===== config.mk =====
export PLATFORM = asap7
export DESIGN_NAME = duplicated_adder_checker_64b
export DESIGN_NICKNAME = d
export VERILOG_FILES = /design/src/rtl/dsca_pkg.sv /design/src/rtl/dsca_parity_tree.sv /design/src/rtl/duplicated_adder_checker_64b.sv
export SDC_FILE = /design/constraint.sdc
export NUM_CORES = 1
export LEC_CHECK = 0
export ABC_AREA = 1
export BUFFER_PORTS_ARGS = -buffer_cell BUFx2_ASAP7_75t_R
export CAP_MARGIN = 25
export CORE_UTILIZATION = 50
export CORNER = BC
export DETAILED_ROUTE_END_ITERATION = 8
export GPL_TIMING_DRIVEN = 1
export PLACE_DENSITY = 0.72
export SYNTH_ARGS = -nofsm -noshare
export SYNTH_HDL_FRONTEND = slang
export SYNTH_HIERARCHICAL = 1
export SYNTH_MINIMUM_KEEP_SIZE = 0
export SYNTH_SLANG_ARGS = --single-unit

===== constraint.sdc =====
# times in ps, capacitances in fF
create_clock -name clk -period 471 [get_ports clk]
set_input_delay 117.75 -clock clk [delete_from_list [all_inputs] [get_ports clk]]
set_output_delay 117.75 -clock clk [all_outputs]
set_load 5 [all_outputs]

===== src/rtl/dsca_pkg.sv =====
// Shared types for the duplicated carry-select adder and its checker.
// Error codes, checker FSM states and the default datapath width.
package dsca_pkg;

    localparam int DSCA_W = 64;

    typedef enum logic [1:0] {
        CHK_OK   = 2'b00,
        CHK_PAR  = 2'b01,
        CHK_DUP  = 2'b10,
        CHK_BOTH = 2'b11
    } chk_err_t;

    typedef enum logic {
        RUN   = 1'b0,
        ALARM = 1'b1
    } st_t;

endpackage


===== src/rtl/dsca_parity_tree.sv =====
// Registered bytewise parity of a and bytewise a/b mismatch flags.
// Loads only when en is high so the flags track the stage1 data.
module dsca_parity_tree #(
    parameter int W = 64
) (
    input  logic           clk,
    input  logic           en,
    input  logic [W-1:0]   a,
    input  logic [W-1:0]   b,
    output logic [W/8-1:0] byte_par,
    output logic [W/8-1:0] byte_neq
);

    always_ff @(posedge clk) begin
        if (en) begin
            for (int i = 0; i < W / 8; i++) begin
                byte_par[i] <= ^a[i*8 +: 8];
                byte_neq[i] <= |(a[i*8 +: 8] ^ b[i*8 +: 8]);
            end
        end
    end

endmodule


===== src/rtl/duplicated_adder_checker_64b.sv =====
// Two-stage checker for duplicated adder results with sticky alarm and error count.
// DSCA_CHK_ERRLOG_EN adds a first-failure log (log_sum, log_syn, log_err).
module duplicated_adder_checker_64b
    import dsca_pkg::*;
#(
    parameter int W     = DSCA_W,
    parameter int CNT_W = 16
) (
    input  logic             clk,
    input  logic             rst,
    input  logic             in_valid,
    output logic             in_ready,
    input  logic [W-1:0]     s,
    input  logic [W-1:0]     s_dup,
    input  logic             ps_pred,
    output logic             out_valid,
    input  logic             out_ready,
    output logic [W-1:0]     out_sum,
    output chk_err_t         out_err,
    output logic             alarm,
    input  logic             clr_alarm,
`ifdef DSCA_CHK_ERRLOG_EN
    output logic [W-1:0]     log_sum,
    output logic [W-1:0]     log_syn,
    output chk_err_t         log_err,
`endif
    output logic [CNT_W-1:0] err_cnt
);

    logic           s1_valid;
    logic [W-1:0]   s1_s;
    logic           s1_ps;
    logic [W/8-1:0] s1_bpar;
    logic [W/8-1:0] s1_bneq;
    logic           s1_load;
    logic           s2_adv;
    logic           hs_err;
    st_t            state, state_nx;

    assign s2_adv   = !out_valid || out_ready;
    assign in_ready = !rst && (!s1_valid || s2_adv);
    assign s1_load  = in_valid && in_ready;
    assign hs_err   = out_valid && out_ready && (out_err != CHK_OK);

    always_ff @(posedge clk) begin
        if (rst) begin
            s1_valid <= 1'b0;
        end else if (in_ready) begin
            s1_valid <= in_valid;
        end
        if (s1_load) begin
            s1_s  <= s;
            s1_ps <= ps_pred;
        end
    end

    dsca_parity_tree #(.W(W)) u_ptree (
        .clk      (clk),
        .en       (s1_load),
        .a        (s),
        .b        (s_dup),
        .byte_par (s1_bpar),
        .byte_neq (s1_bneq)
    );

    always_ff @(posedge clk) begin
        if (rst) begin
            out_valid <= 1'b0;
            out_sum   <= '0;
            out_err   <= CHK_OK;
        end else if (s2_adv) begin
            out_valid <= s1_valid;
            if (s1_valid) begin
                out_sum <= s1_s;
                out_err <= chk_err_t'({|s1_bneq, (^s1_bpar) ^ s1_ps});
            end
        end
    end

    always_comb begin
        state_nx = state;
        unique case (state)
            RUN:     if (hs_err) state_nx = ALARM;
            ALARM:   if (clr_alarm && !hs_err) state_nx = RUN;
            default: state_nx = RUN;
        endcase
    end

    always_ff @(posedge clk) begin
        if (rst) begin
            state <= RUN;
        end else begin
            state <= state_nx;
        end
    end

    assign alarm = (state == ALARM);

    // A simultaneous clear and error restarts the count at one.
    always_ff @(posedge clk) begin
        if (rst) begin
            err_cnt <= '0;
        end else if (hs_err) begin
            if (clr_alarm) begin
                err_cnt <= CNT_W'(1);
            end else if (err_cnt != '1) begin
                err_cnt <= err_cnt + CNT_W'(1);
            end
        end else if (clr_alarm) begin
            err_cnt <= '0;
        end
    end

`ifdef DSCA_CHK_ERRLOG_EN
    logic [W-1:0] s1_dup;
    logic [W-1:0] out_syn;

    always_ff @(posedge clk) begin
        if (s1_load) begin
            s1_dup <= s_dup;
        end
        if (rst) begin
            out_syn <= '0;
        end else if (s2_adv && s1_valid) begin
            out_syn <= s1_s ^ s1_dup;
        end
    end

    // Capture only the first failure since the last clear.
    always_ff @(posedge clk) begin
        if (rst) begin
            log_sum <= '0;
            log_syn <= '0;
            log_err <= CHK_OK;
        end else if (hs_err && (state == RUN || clr_alarm)) begin
            log_sum <= out_sum;
            log_syn <= out_syn;
            log_err <= out_err;
        end else if (clr_alarm) begin
            log_sum <= '0;
            log_syn <= '0;
            log_err <= CHK_OK;
        end
    end
`endif

endmodule


### Word level (Yosys, flattened, before mapping)

Index checks and enable logic that the tools add are counted.

| word-level totals | value |
|---|---|
| register bits after elaboration | 166 |
| bits in latches | 0 |
| RAM bits | 0 |
| memory bits (read-only) | 0 |
| output and inout bits | 85 |
| word-level logic and storage cells | 63 |
| memories kept | 0 |

| operators by class | value |
|---|---|
| $add $sub $neg | 1 |
| multipliers | 0 |
| div/mod/pow operators | 0 |
| $lt $le $gt $ge | 0 |
| equality and inequality tests | 1 |
| shift operators | 0 |
| multiplexer cells | 7 |
| bitwise operators | 10 |
| reductions and logical operators | 34 |

Operators by type and width:

| cell | count |
|---|---|
| OR reduction 8 bit | 9 |
| XOR reduction 8 bit | 9 |
| two-way mux 16 bit | 4 |
| bitwise XOR 8 bit | 8 |
| adder 16 x 1 -> 16 bit, second input constant | 1 |
| inequality test 16 bit, second input constant | 1 |
| nonzero test 2 bit | 3 |
| logical AND 1 bit | 5 |
| zero test 1 bit | 4 |
| AND reduction 2 bit | 2 |
| logical OR 1 bit | 2 |
| two-way mux 1 bit | 2 |
| case mux 1 bit (2 select lines) | 1 |
| NOT 1 bit | 1 |
| bitwise XOR 1 bit | 1 |

### Logic depth before layout (Yosys ltp)

Gate-level depths: netlist (run 1).

| logic depth | value |
|---|---|
| depth after elaboration | 6 |
| gate-level depth with buffers | 11 |

### Hierarchy

The synthesis (run 1) kept the hierarchy.

Modules (own cells, without submodules):

| module | times used | cells each | area an instance (um^2) | sequential area each (um^2) |
|---|---|---|---|---|
| duplicated_adder_checker_64b | 1 | 684 | 90.717 | 43.740 |
| dsca_parity_tree | 1 | 225 | 33.126 | 4.666 |

### Worst setup path after synthesis (run 1)

No wires, ideal clock.

| timing | value |
|---|---|
| path type | input to register |
| start point | in out_ready |
| end point | reg u_ptree.byte_par[2] |
| setup time | 14.3 ps |
| arrival | 303.7 ps |
| required time | 456.7 ps |
| slack | 153.0 ps |
| stages on the path | 11 |
| buffers on the path | 4 |
| path through | NOR2x1 AND2x2 NOR2x1 AND2x2 BUFx3 BUFx2 BUFx6f INVx4 BUFx4f NAND2x1 OAI21x1 |

| on the way | value |
|---|---|
| longest elaborated chain between the ends | 4 |

Ends and longest elaborated chain:

| what | line | source |
|---|---|---|
| start, declared | duplicated_adder_checker_64b.sv:17 | `input logic out_ready,` |
| logical OR 1 bit | duplicated_adder_checker_64b.sv:40 | `assign s2_adv = !out_valid \|\| out_ready;` |
| logical OR 1 bit | duplicated_adder_checker_64b.sv:41 | `assign in_ready = !rst && (!s1_valid \|\| s2_adv);` |
| logical AND 1 bit | duplicated_adder_checker_64b.sv:41 |  |
| via in_ready | duplicated_adder_checker_64b.sv:12 | `output logic in_ready,` |
| logical AND 1 bit | duplicated_adder_checker_64b.sv:42 | `assign s1_load = in_valid && in_ready;` |
| via s1_load | duplicated_adder_checker_64b.sv:35 | `logic s1_load;` |
| end signal, assigned by index | dsca_parity_tree.sv:17 | `byte_par[i] <= ^a[i*8 +: 8];` |
| end, declared | dsca_parity_tree.sv:10 | `output logic [W/8-1:0] byte_par,` |

The timed path passes the listed nets, and every way through them passes these cells.
A chain may end at the register's enable or synchronous reset.

### Final worst setup path (run 1)

| timing | value |
|---|---|
| start point | in rst |
| end point | out in_ready |

| on the way | value |
|---|---|
| longest elaborated chain between the ends | 2 |

Ends and longest elaborated chain:

| what | line | source |
|---|---|---|
| start, declared | duplicated_adder_checker_64b.sv:10 | `input logic rst,` |
| zero test 1 bit | duplicated_adder_checker_64b.sv:41 |  |
| logical AND 1 bit | duplicated_adder_checker_64b.sv:41 |  |
| end, declared | duplicated_adder_checker_64b.sv:12 |  |

No other way between the ends.

==> flow_metrics.tcl, run 1 <==
set metrics [dict create \
    fin_area_um2 147.2 \
    setup_violations 0 \
    cp-endpoint "in_ready" \
    start_util_pct 51.39 \
    grt_overflow_total 0 \
    worstHoldPathType "flip-flop to flip-flop" \
    layout.nets 1243 \
    wl_per_cell_um 1.805 \
    num_vias 7799 \
    maxSlewViolCount 0 \
    hpwl_um 1700 \
    ant_nets 0 \
    wl_m3_um 1000 \
    required_ps 353 \
    path_max_fanout 32 \
    ff2ff_path_depth 7 \
    reg2reg_from "out_valid$_SDFFE_PP0P_" \
    vdd_drop_max_uv 4348 \
    grt_max_degree 66 \
    status "finished clean" \
    yosys_warnings 33 \
    synth_nets 1043 \
    drc 0 \
    wl_m2_um 925 \
    reg2reg_to "u_ptree/byte_neq[0]$_DFFE_PP_" \
    critPathArrivalTime_ps 221 \
    grt_pass1_vias 7526 \
    cts_tree "built" \
    clock_latency_ps 63 \
    grt_use_total_pct 8.670 \
    antenna_cells 0 \
    dr_wl_m4_um 195 \
    final_common_cell "BUFx2" \
    critPathKind "primary input to output pin" \
    grt_pass1_wl_um 3598 \
    setup_tns_ps 0 \
    cts_buffers 17 \
    area_delta_synth_final_pct 18.87 \
    coreArea_um2 241.0 \
    crit_start "rst" \
    synth-main-ff-cell "DFFHQNx1" \
    rrSetupSlack_ps 184 \
    yosys.area.top_type_share_pct 39.09 \
    ys_seq_area_share_pct 39.09 \
    fp.dieArea_um2 314.6 \
    num_rows 57 \
    cts_root_buffer "BUFx4" \
    fmax_ghz 2.952 \
    cts.sinks 166 \
    die_x_um 17.74 \
    drive_above_1_share_pct 33.33 \
    gp_congestion 0.5330 \
    synth-seq-cells 166 \
    fillers 1320 \
    io_buffers 218 \
    setup.worst_path.end_class "output pin" \
    start_kind "primary input" \
    holdBufCountCts 0 \
    worst_slack_ps 132.2 \
    syn_area_per_cell_um2 0.1362 \
    skew_ps 4.246 \
    synth-async-reset-ratio_pct 0 \
    tightest_slew_ps 166.1 \
    placed_area_um2 140.1 \
    dr.pass1.iters 4 \
    die_h_um 17.74 \
    min_period_over_period_pct 71.93 \
    ys_types 32 \
    maxSlewHeadroom_pct 48.10 \
    p_leak_nw 88.82 \
    layout_min_cycle_time_ps 338.8 \
    finalPower_mw 1.575 \
    pre_cts_ws_ps 107.8 \
    h-tree-depth 4 \
    synth_area_leader_cell "DFFHQNx1" \
    top_layer "M5" \
    cts_max_path_buffers 2 \
    syn-instance-count 909 \
    drtIter0Drc 66 \
    drt_wl_total_um 2231 \
    routed_via_density 6.310 \
    synth.area.top_cells "DFFHQNx1 (39%), AO21x1 (9.5%), AOI21x1 (8.6%), XOR2x2 (7.4%), NOR2x1 (6.8%)" \
    ios 219 \
    cts_resized 0 \
    cts_setup_buffers 0 \
    cap_violations 0 \
    synth_area_um2 123.8 \
    layout_common_cells "BUFx2 (218), DFFHQNx1 (166), AO21x1 (134), INVx1 (112), NOR2x1 (96)" \
    rsz0062_at_grt "no" \
    power_density_nw_per_um2 10700 \
    clk_pin_slew_worst_paths_ps 13 \
    hold_violations 0 \
]
-- flip-flops by register name, summed over array words and instances, names as in the netlist --
| register | count |
|---|---|
| alarm | 1 |
| err_cnt | 16 |
| out_err | 2 |
| out_sum | 64 |
| out_valid | 1 |
| s1_ps | 1 |
| s1_s | 64 |
| s1_valid | 1 |
| u_ptree/byte_neq | 8 |
| u_ptree/byte_par | 8 |
-- synth_stat cells, types with 2 or more instances --
| cell type | number |
|---|---|
| INVx2 | 2 |
| BUFx6f | 3 |
| OR4x1 | 4 |
| BUFx4f | 4 |
| OAI21x1 | 24 |
| NOR2x1 | 96 |
| NAND2x2 | 4 |
| NAND2x1 | 59 |
| AOI21x1 | 91 |
| NAND3x1 | 3 |
| INVx1 | 113 |
| BUFx2 | 33 |
| BUFx3 | 2 |
| XOR2x2 | 57 |
| AOI22x1 | 6 |
| NOR3x1 | 10 |
| XOR2x1 | 29 |
| OA21x2 | 3 |
| NOR2x2 | 5 |
| XNOR2x2 | 36 |
| XNOR2x1 | 8 |
| AND2x2 | 7 |
| AND3x1 | 3 |
| DFFHQNx1 | 166 |
| AO21x1 | 134 |
-- logic make-up after synthesis --
kind of cell	after synthesis	synth area share, %
AO/OA/AOI/OAI	260	21.49
AND/OR/NAND/NOR	194	14.98
flip-flops	166	39.09
buffers and inverters	159	7.182
XOR/XNOR	130	17.27
-- cell type report --
type / count / area, um^2 / share of cell area (%)
clock buffer: 20 / 4.359 / 2.961
clock inverter: 12 / 2.770 / 1.882
inverter: 116 / 5.161 / 3.506
multi-input combinational: 584 / 66.60 / 45.24
sequential: 166 / 48.41 / 32.88
tap: 114 / 3.324 / 2.258
timing repair buffer: 224 / 16.59 / 11.27
-- per-stage QoR --
step / std cells / utilization (%) / hold slack [ps]
finish: 1236 / 61.08 / 35.08
CTS: 1236 / 61.08 / 35.31
detailed placement: 1204 / 58.12 / 35.07
floorplan: 909 / - / 33.97
global placement: 1204 / 58.12 / 35.62
global route: 1236 / 61.08 / 36.32
-- power by group --
group	total, mW	leakage [nW]	internal, mW	switching, mW
clock network	0.535	5.46	0.288	0.248
logic	0.390	57.1	0.196	0.194
registers	0.650	26.2	0.611	0.0382
total	1.58	88.8	1.10	0.480
-- critical path, stage by stage --
cell	delay, ps
BUFx2	42
NOR2x1	25
BUFx2	26
-- how the worst min path moves through the flow --
stage,from,to,slack (ps),cells past startpoint
2_1_floorplan,u_ptree/byte_neq[6]$_DFFE_PP_,u_ptree/byte_neq[6]$_DFFE_PP_,34,1
3_3_place_gp,u_ptree/byte_neq[6]$_DFFE_PP_,u_ptree/byte_neq[6]$_DFFE_PP_,36,1
3_5_place_dp,u_ptree/byte_neq[6]$_DFFE_PP_,u_ptree/byte_neq[6]$_DFFE_PP_,35,1
4_1_cts,u_ptree/byte_neq[6]$_DFFE_PP_,u_ptree/byte_neq[6]$_DFFE_PP_,35,1
5_1_grt,u_ptree/byte_neq[7]$_DFFE_PP_,u_ptree/byte_neq[7]$_DFFE_PP_,36,1
6_report,u_ptree/byte_neq[6]$_DFFE_PP_,u_ptree/byte_neq[6]$_DFFE_PP_,35,1
-- routing by layer --
layer | vias to the layer above | GRT usage (%)
M6 | 0 | 0
M5 | 0 | 3.066
M7 | - | 0
M4 | 118 | 3.715
M2 | 4075 | 20.22
M3 | 389 | 15.80
M1 | 3217 | -
No activity file was read; power rests on OpenSTA's default activity.
==> inputs of run 2 (changes only) <==
--- a/config.mk
+++ b/config.mk
@@ -5,14 +5,14 @@
 export SDC_FILE = /design/constraint.sdc
 export NUM_CORES = 1
 export LEC_CHECK = 0
-export ABC_AREA = 1
+export ABC_AREA = 0
 export BUFFER_PORTS_ARGS = -buffer_cell BUFx2_ASAP7_75t_R
 export CAP_MARGIN = 25
-export CORE_UTILIZATION = 50
+export CORE_UTILIZATION = 49
 export CORNER = BC
 export DETAILED_ROUTE_END_ITERATION = 8
 export GPL_TIMING_DRIVEN = 1
-export PLACE_DENSITY = 0.72
+export PLACE_DENSITY = 0.74
 export SYNTH_ARGS = -nofsm -noshare
 export SYNTH_HDL_FRONTEND = slang
 export SYNTH_HIERARCHICAL = 1
==> constraint.sdc (replaced) <==
# times in ps, capacitances in fF
create_clock -name clk -period 300 [get_ports clk]
set_input_delay 75 -clock clk [delete_from_list [all_inputs] [get_ports clk]]
set_output_delay 75 -clock clk [all_outputs]
set_load 5 [all_outputs]
==> run 2 against run 1 <==
Compared with the run above: total power increased by 56%; cell area decreased by 6.0%; synthesized area decreased by 7.6%; count of clock-buffer cells in the layout increased by 2; non-clock buffer count unchanged; final cell count decreased by 6.4%; flip-flop and latch count unchanged; synthesized cell count decreased by 8.7%; die area decreased by 5.1%; critical endpoint unchanged; register-to-register slack got worse by 130 ps.
==> flow_metrics.tcl, run 2 <==
set metrics [dict create \
    synth_nets 964 \
    reg_top3 "out_sum: 64 flops, s1_s: 64 flops, err_cnt: 16 flops" \
    setup_violations 0 \
    drtIter0Drc 125 \
    cts_setup_buffers 0 \
    wl_m2_um 848 \
    grt_max_degree 99 \
    grt_use_total_pct 8.489 \
    io_buffers 218 \
    crit_path_max_incr_delay_ps 48 \
    p_leak_nw 91.42 \
    hold_violations 0 \
    maxSlewViolCount 0 \
    dr_wl_m4_um 192 \
    worstHoldPathType "primary input to flip-flop" \
    cp_num_buf_inv 1 \
    wl_per_cell_um 1.792 \
    synth_area_um2 114.4 \
    path_cells "OR3x1 -> AND2x2 -> BUFx2" \
    vdd_drop_max_uv 6302 \
    slowest_stage "DFFHQNx1" \
    fmax_ghz 3.932 \
    gp_congestion 0.5552 \
    cap_violations 0 \
    dp_cells 1125 \
    syn_area_per_cell_um2 0.1379 \
    power_density_nw_per_um2 17740 \
    stdcell_count 1157 \
    routed_via_density 6.420 \
    area_delta_synth_final_pct 21.00 \
    die_h_um 17.28 \
    yosys_warnings 33 \
    critPathKind "flip-flop to output pin" \
    grt_overflow_total 0 \
    path_delay_family "simple AND/OR/NAND/NOR gates" \
    layout_common_cells "BUFx2 (218), DFFHQNx1 (166), INVx1 (111), NAND2x1 (79), XNOR2x2 (76)" \
    ant_nets 0 \
    layout.nets 1166 \
    ios 219 \
    yosys-top-cells-count "DFFHQNx1 (166), INVx1 (111), NAND2x1 (79), XNOR2x2 (76), OA211x2 (73)" \
    min_period_over_period_pct 84.78 \
    start_kind "flip-flop" \
    num_rows 56 \
    drc 0 \
    ys_types 30 \
    synth_area_leader_cell "DFFHQNx1" \
    rsz0062_at_grt "no" \
    status "finished clean" \
    antenna_cells 0 \
    coreArea_um2 230.2 \
    dr.pass1.iters 3 \
    clock_latency_ps 63 \
    critPathArrivalTime_ps 179 \
    yosys.area.top_type_share_pct 42.30 \
    multiInputGateArea_um2 58.22 \
    cts.sinks 166 \
    drive_above_1_share_pct 46.22 \
    drt_wl_total_um 2073 \
    start_util_pct 49.70 \
    setup_tns_ps 0 \
    die_x_um 17.28 \
    synth-seq-cells 166 \
    required_ps 225 \
    maxSlewHeadroom_pct 46.15 \
    setup.worst_path.end_class "output pin" \
    holdBufCountCts 0 \
    synth-async-reset-ratio_pct 0 \
    num_vias 7428 \
    hpwl_um 1563 \
    synth_most_common_cell "DFFHQNx1" \
    cts_buffers 17 \
    h-tree-depth 4 \
    synth.area.top_cells "DFFHQNx1 (42%), XNOR2x2 (11%), OA211x2 (7.4%), NAND2x1 (6.0%), NOR2x1 (5.4%)" \
    ys_seq_area_share_pct 42.30 \
    seq_area_um2 48.41 \
    grt_pass1_wl_um 3349 \
    fp.dieArea_um2 298.6 \
    tightest_slew_ps 172.3 \
    wl_m3_um 911 \
    top_layer "M5" \
    final_common_cell "BUFx2" \
    skew_ps 4.512 \
    cts_root_buffer "BUFx4" \
    clk_pin_slew_worst_paths_ps 13 \
    path_max_fanout 4 \
    fillers 1190 \
    cts_resized 0 \
    syn-instance-count 830 \
    layout_min_cycle_time_ps 254.3 \
    synth-main-ff-cell "DFFHQNx1" \
    cts_max_path_buffers 2 \
    grt_pass1_vias 7296 \
    cts_tree "built" \
]
run 2: cell types whose count changed in the layout (fill, tap and decap cells not counted), moves of 11 or more:
cell and delta:
OR3x1 +11, AOI21x1 -89, AO21x1 -69, NAND2x1 +20, OA21x2 +20, XOR2x2 -20
OAI21x1 -14, XOR2x1 -25, XNOR2x2 +40, OA211x2 +73, NOR2x1 -26
run 2: worst register-to-register path, stage by stage (launching register included):
cell and delay [ps]:
DFFHQNx1 48, OR3x1 32, AND3x4 33, BUFx6f 31
AND4x1 79, AOI22x1 11
run 2: kinds of logic after synthesis:
kind of cell	share of synthesized area, %
AND/OR/NAND/NOR	16.40
AO/OA/AOI/OAI	16.35
flip-flops	42.30
buffers and inverters	6.970
XOR/XNOR	17.98
run 2: power breakdown:
group | total [mW] | internal (mW) | switching [mW]
Sequential | 1.02 | 0.960 | 0.0590
Clock | 0.851 | 0.485 | 0.366
Combinational | 0.585 | 0.340 | 0.245
run 2: stage by stage:
stage	setup WS (ps)	area (um^2)	hold WS, ps	util [%]	power, mW
after detailed placement	39.50	131.6	35.31	57.17	1.631
after CTS	44.23	138.5	20.90	60.13	2.467
after floorplan	25.90	114.4	34.31	-	1.513
final	45.67	138.5	23.23	60.13	2.456
after global placement	43.34	131.6	35.17	57.17	1.629
after global routing	39.51	138.5	19.41	60.13	2.515
run 2: routing by layer:
layer / track usage, % / vias to the layer above
M7: 0 / -
M6: 0 / 0
M5: 3.679 / 0
M4: 3.490 / 130
M3: 15.55 / 389
M2: 19.27 / 3842
M1: - / 3067
run 2: final cells by class:
class                   count  share of cell area, %
inverters                 111                  3.507
clock inverters            10                  1.443
clock buffers              22                  3.486
multi-input cells         512                  42.05
repair buffers            224                  12.19
flip-flops and latches    166                  34.96
well taps                 112                  2.359
run 2: final timing paths:
path | startpoint | endpoint | slack [ps] | cells after the start
min reg2reg | u_ptree/byte_neq[5]$_DFFE_PP_ | u_ptree/byte_neq[5]$_DFFE_PP_ | 36 | 1
min | rst | s1_valid$_SDFFE_PP0P_ | 23 | 2
max reg2reg | s1_valid$_SDFFE_PP0P_ | u_ptree/byte_neq[4]$_DFFE_PP_ | 52 | 5
max | s1_valid$_SDFFE_PP0P_ | in_ready | 46 | 3
==> inputs of run 3 (changes only) <==
--- a/config.mk
+++ b/config.mk
@@ -8,11 +8,11 @@
 export ABC_AREA = 0
 export BUFFER_PORTS_ARGS = -buffer_cell BUFx2_ASAP7_75t_R
 export CAP_MARGIN = 25
-export CORE_UTILIZATION = 49
+export CORE_UTILIZATION = 50
 export CORNER = BC
 export DETAILED_ROUTE_END_ITERATION = 8
 export GPL_TIMING_DRIVEN = 1
-export PLACE_DENSITY = 0.74
+export PLACE_DENSITY = 0.72
 export SYNTH_ARGS = -nofsm -noshare
 export SYNTH_HDL_FRONTEND = slang
 export SYNTH_HIERARCHICAL = 1
==> constraint.sdc (replaced) <==
# times in ps, capacitances in fF
create_clock -name clk -period 243 [get_ports clk]
set_input_delay 60.75 -clock clk [delete_from_list [all_inputs] [get_ports clk]]
set_output_delay 60.75 -clock clk [all_outputs]
set_load 5 [all_outputs]
==> run 3 against run 2 <==
Compared with the run above: global-route usage rose by 0.43 points; cell area increased by 0.19%; setup slack worse by 35 ps; critical endpoint unchanged; clock skew is 0.25 ps lower.
==> flow_metrics.tcl, run 3 (same netlist as run 2, synthesis figures left out) <==
set metrics [dict create \
    status "finished clean" \
    critPathKind "flip-flop to output pin" \
    finalPower_mw 2.996 \
    p_leak_nw 92.28 \
    fin_hold_ws_ps 8.957 \
    setup.worst_path.end_class "output pin" \
    area_delta_synth_final_pct 21.23 \
    grt_use_total_pct 8.917 \
    num_vias 7531 \
    setup_violations 0 \
    routed_via_density 6.453 \
    drc 0 \
    reg2reg_to "err_cnt[0]$_SDFFE_PP0P_" \
    num_rows 55 \
    dr.pass1.iters 3 \
    maxSlewHeadroom_pct 60.95 \
    ant_nets 0 \
    die_h_um 17.13 \
    clk_pin_slew_worst_paths_ps 13 \
    crit_path_max_incr_delay_ps 43 \
    drive_above_1_share_pct 47.02 \
    cts_buffers 17 \
    fp.dieArea_um2 293.3 \
    ios 219 \
    skew_ps 4.265 \
    placed_area_um2 132.6 \
    fin_area_um2 138.7 \
    stdcell_count 1167 \
    antenna_cells 0 \
    reg_top3 "out_sum: 64 flops, s1_s: 64 flops, err_cnt: 16 flops" \
    grt_pass1_vias 7338 \
    grt_max_degree 91 \
    required_ps 182 \
    coreArea_um2 223.7 \
    path_max_fanout 3 \
    vdd_drop_max_uv 6404 \
    layout.nets 1178 \
    reg2reg_from "err_cnt[0]$_SDFFE_PP0P_" \
    cts_max_path_buffers 2 \
    crit_start "s1_valid$_SDFFE_PP0P_" \
    grt_overflow_total 0 \
    rsz0062_at_grt "no" \
    cts.sinks 166 \
    final_common_cell "BUFx2" \
    layout_common_cells "BUFx2 (220), DFFHQNx1 (165), INVx1 (110), NAND2x1 (79), XNOR2x2 (76)" \
    layout_min_cycle_time_ps 232.2 \
    die_x_um 17.13 \
    start_kind "flip-flop" \
    worstHoldPathType "primary input to flip-flop" \
    dp_cells 1133 \
    worst_slack_ps 10.81 \
    cap_violations 0 \
    clock_latency_ps 63 \
    power_density_nw_per_um2 21600 \
    hpwl_um 1630 \
    pre_cts_ws_ps 23.86 \
    dr_wl_m4_um 188 \
    drt_wl_total_um 2141 \
    min_period_over_period_pct 95.55 \
    slowest_stage "DFFHQNx2" \
    grt_pass1_wl_um 3458 \
    fillers 1169 \
    cts_tree "built" \
    ff2ff_path_depth 5 \
    h-tree-depth 4 \
    hold_violations 0 \
    critPathArrivalTime_ps 171 \
    setup_tns_ps 0 \
    tightest_slew_ps 125.0 \
    io_buffers 218 \
    wl_m3_um 928 \
    drtIter0Drc 106 \
    rrSetupSlack_ps 38 \
    utilization_pct 62.00 \
    fmax_ghz 4.307 \
    cts_root_buffer "BUFx4" \
    wl_per_cell_um 1.835 \
    start_util_pct 51.14 \
    path_cells "OR3x1 -> AND2x2 -> BUFx2" \
    gp_congestion 0.5386 \
    cp-endpoint "in_ready" \
    maxSlewViolCount 0 \
    wl_m2_um 914 \
]
-- run 3: where the power goes --
| group | switching, mW | internal [mW] | total, mW |
|---|---|---|---|
| clock | 0.433 | 0.574 | 1.01 |
| sequential | 0.0722 | 1.19 | 1.26 |
| combinational | 0.307 | 0.424 | 0.731 |
-- run 3: how the worst min path moves through the flow --
stage / startpoint / end / slack [ps] / depth (start not counted)
after global placement: u_ptree/byte_neq[5]$_DFFE_PP_ / u_ptree/byte_neq[5]$_DFFE_PP_ / 35 / 1
final: rst / err_cnt[11]$_SDFFE_PP0P_ / 9 / 2
after global routing: rst / err_cnt[11]$_SDFFE_PP0P_ / 6 / 2
after detailed placement: u_ptree/byte_neq[5]$_DFFE_PP_ / u_ptree/byte_neq[5]$_DFFE_PP_ / 36 / 1
after CTS: rst / err_cnt[11]$_SDFFE_PP0P_ / 7 / 2
after floorplan: u_ptree/byte_neq[1]$_DFFE_PP_ / u_ptree/byte_neq[1]$_DFFE_PP_ / 34 / 1
-- run 3: final cells by class --
| type | count | area, um^2 | share of cell area, % |
|---|---|---|---|
| Tap cell | 110 | 3.208 | 2.312 |
| Multi-Input combinational cell | 512 | 58.22 | 41.97 |
| Sequential cell | 166 | 48.42 | 34.91 |
| Clock inverter | 9 | 1.152 | 0.8304 |
| Timing Repair Buffer | 236 | 18.11 | 13.05 |
| Clock buffer | 23 | 4.739 | 3.416 |
| Inverter | 111 | 4.870 | 3.511 |
-- run 3: timing repair --
| item | CTS | global route |
|---|---|---|
| setup buffers | 1 | 1 |
| gates resized for setup | 1 | 0 |
| hold buffers | 0 | 0 |
| setup endpoints to repair | 1 | 1 |
-- run 3: worst max-delay path: cells and delay by family, from the launching register on --
kind,cells,cell delay [ps]
flops,1,43
simple gates,2,47
buf+inv,1,19
-- run 3: routing by layer --
layer	part of all wire (%)	vias to the layer above	GRT usage, %
M1	-	3084	-
M2	43	3956	21.03
M3	43	375	15.95
M4	8.8	112	3.659
M5	5.1	2	3.460
M6	0	2	0
M7	0	-	0
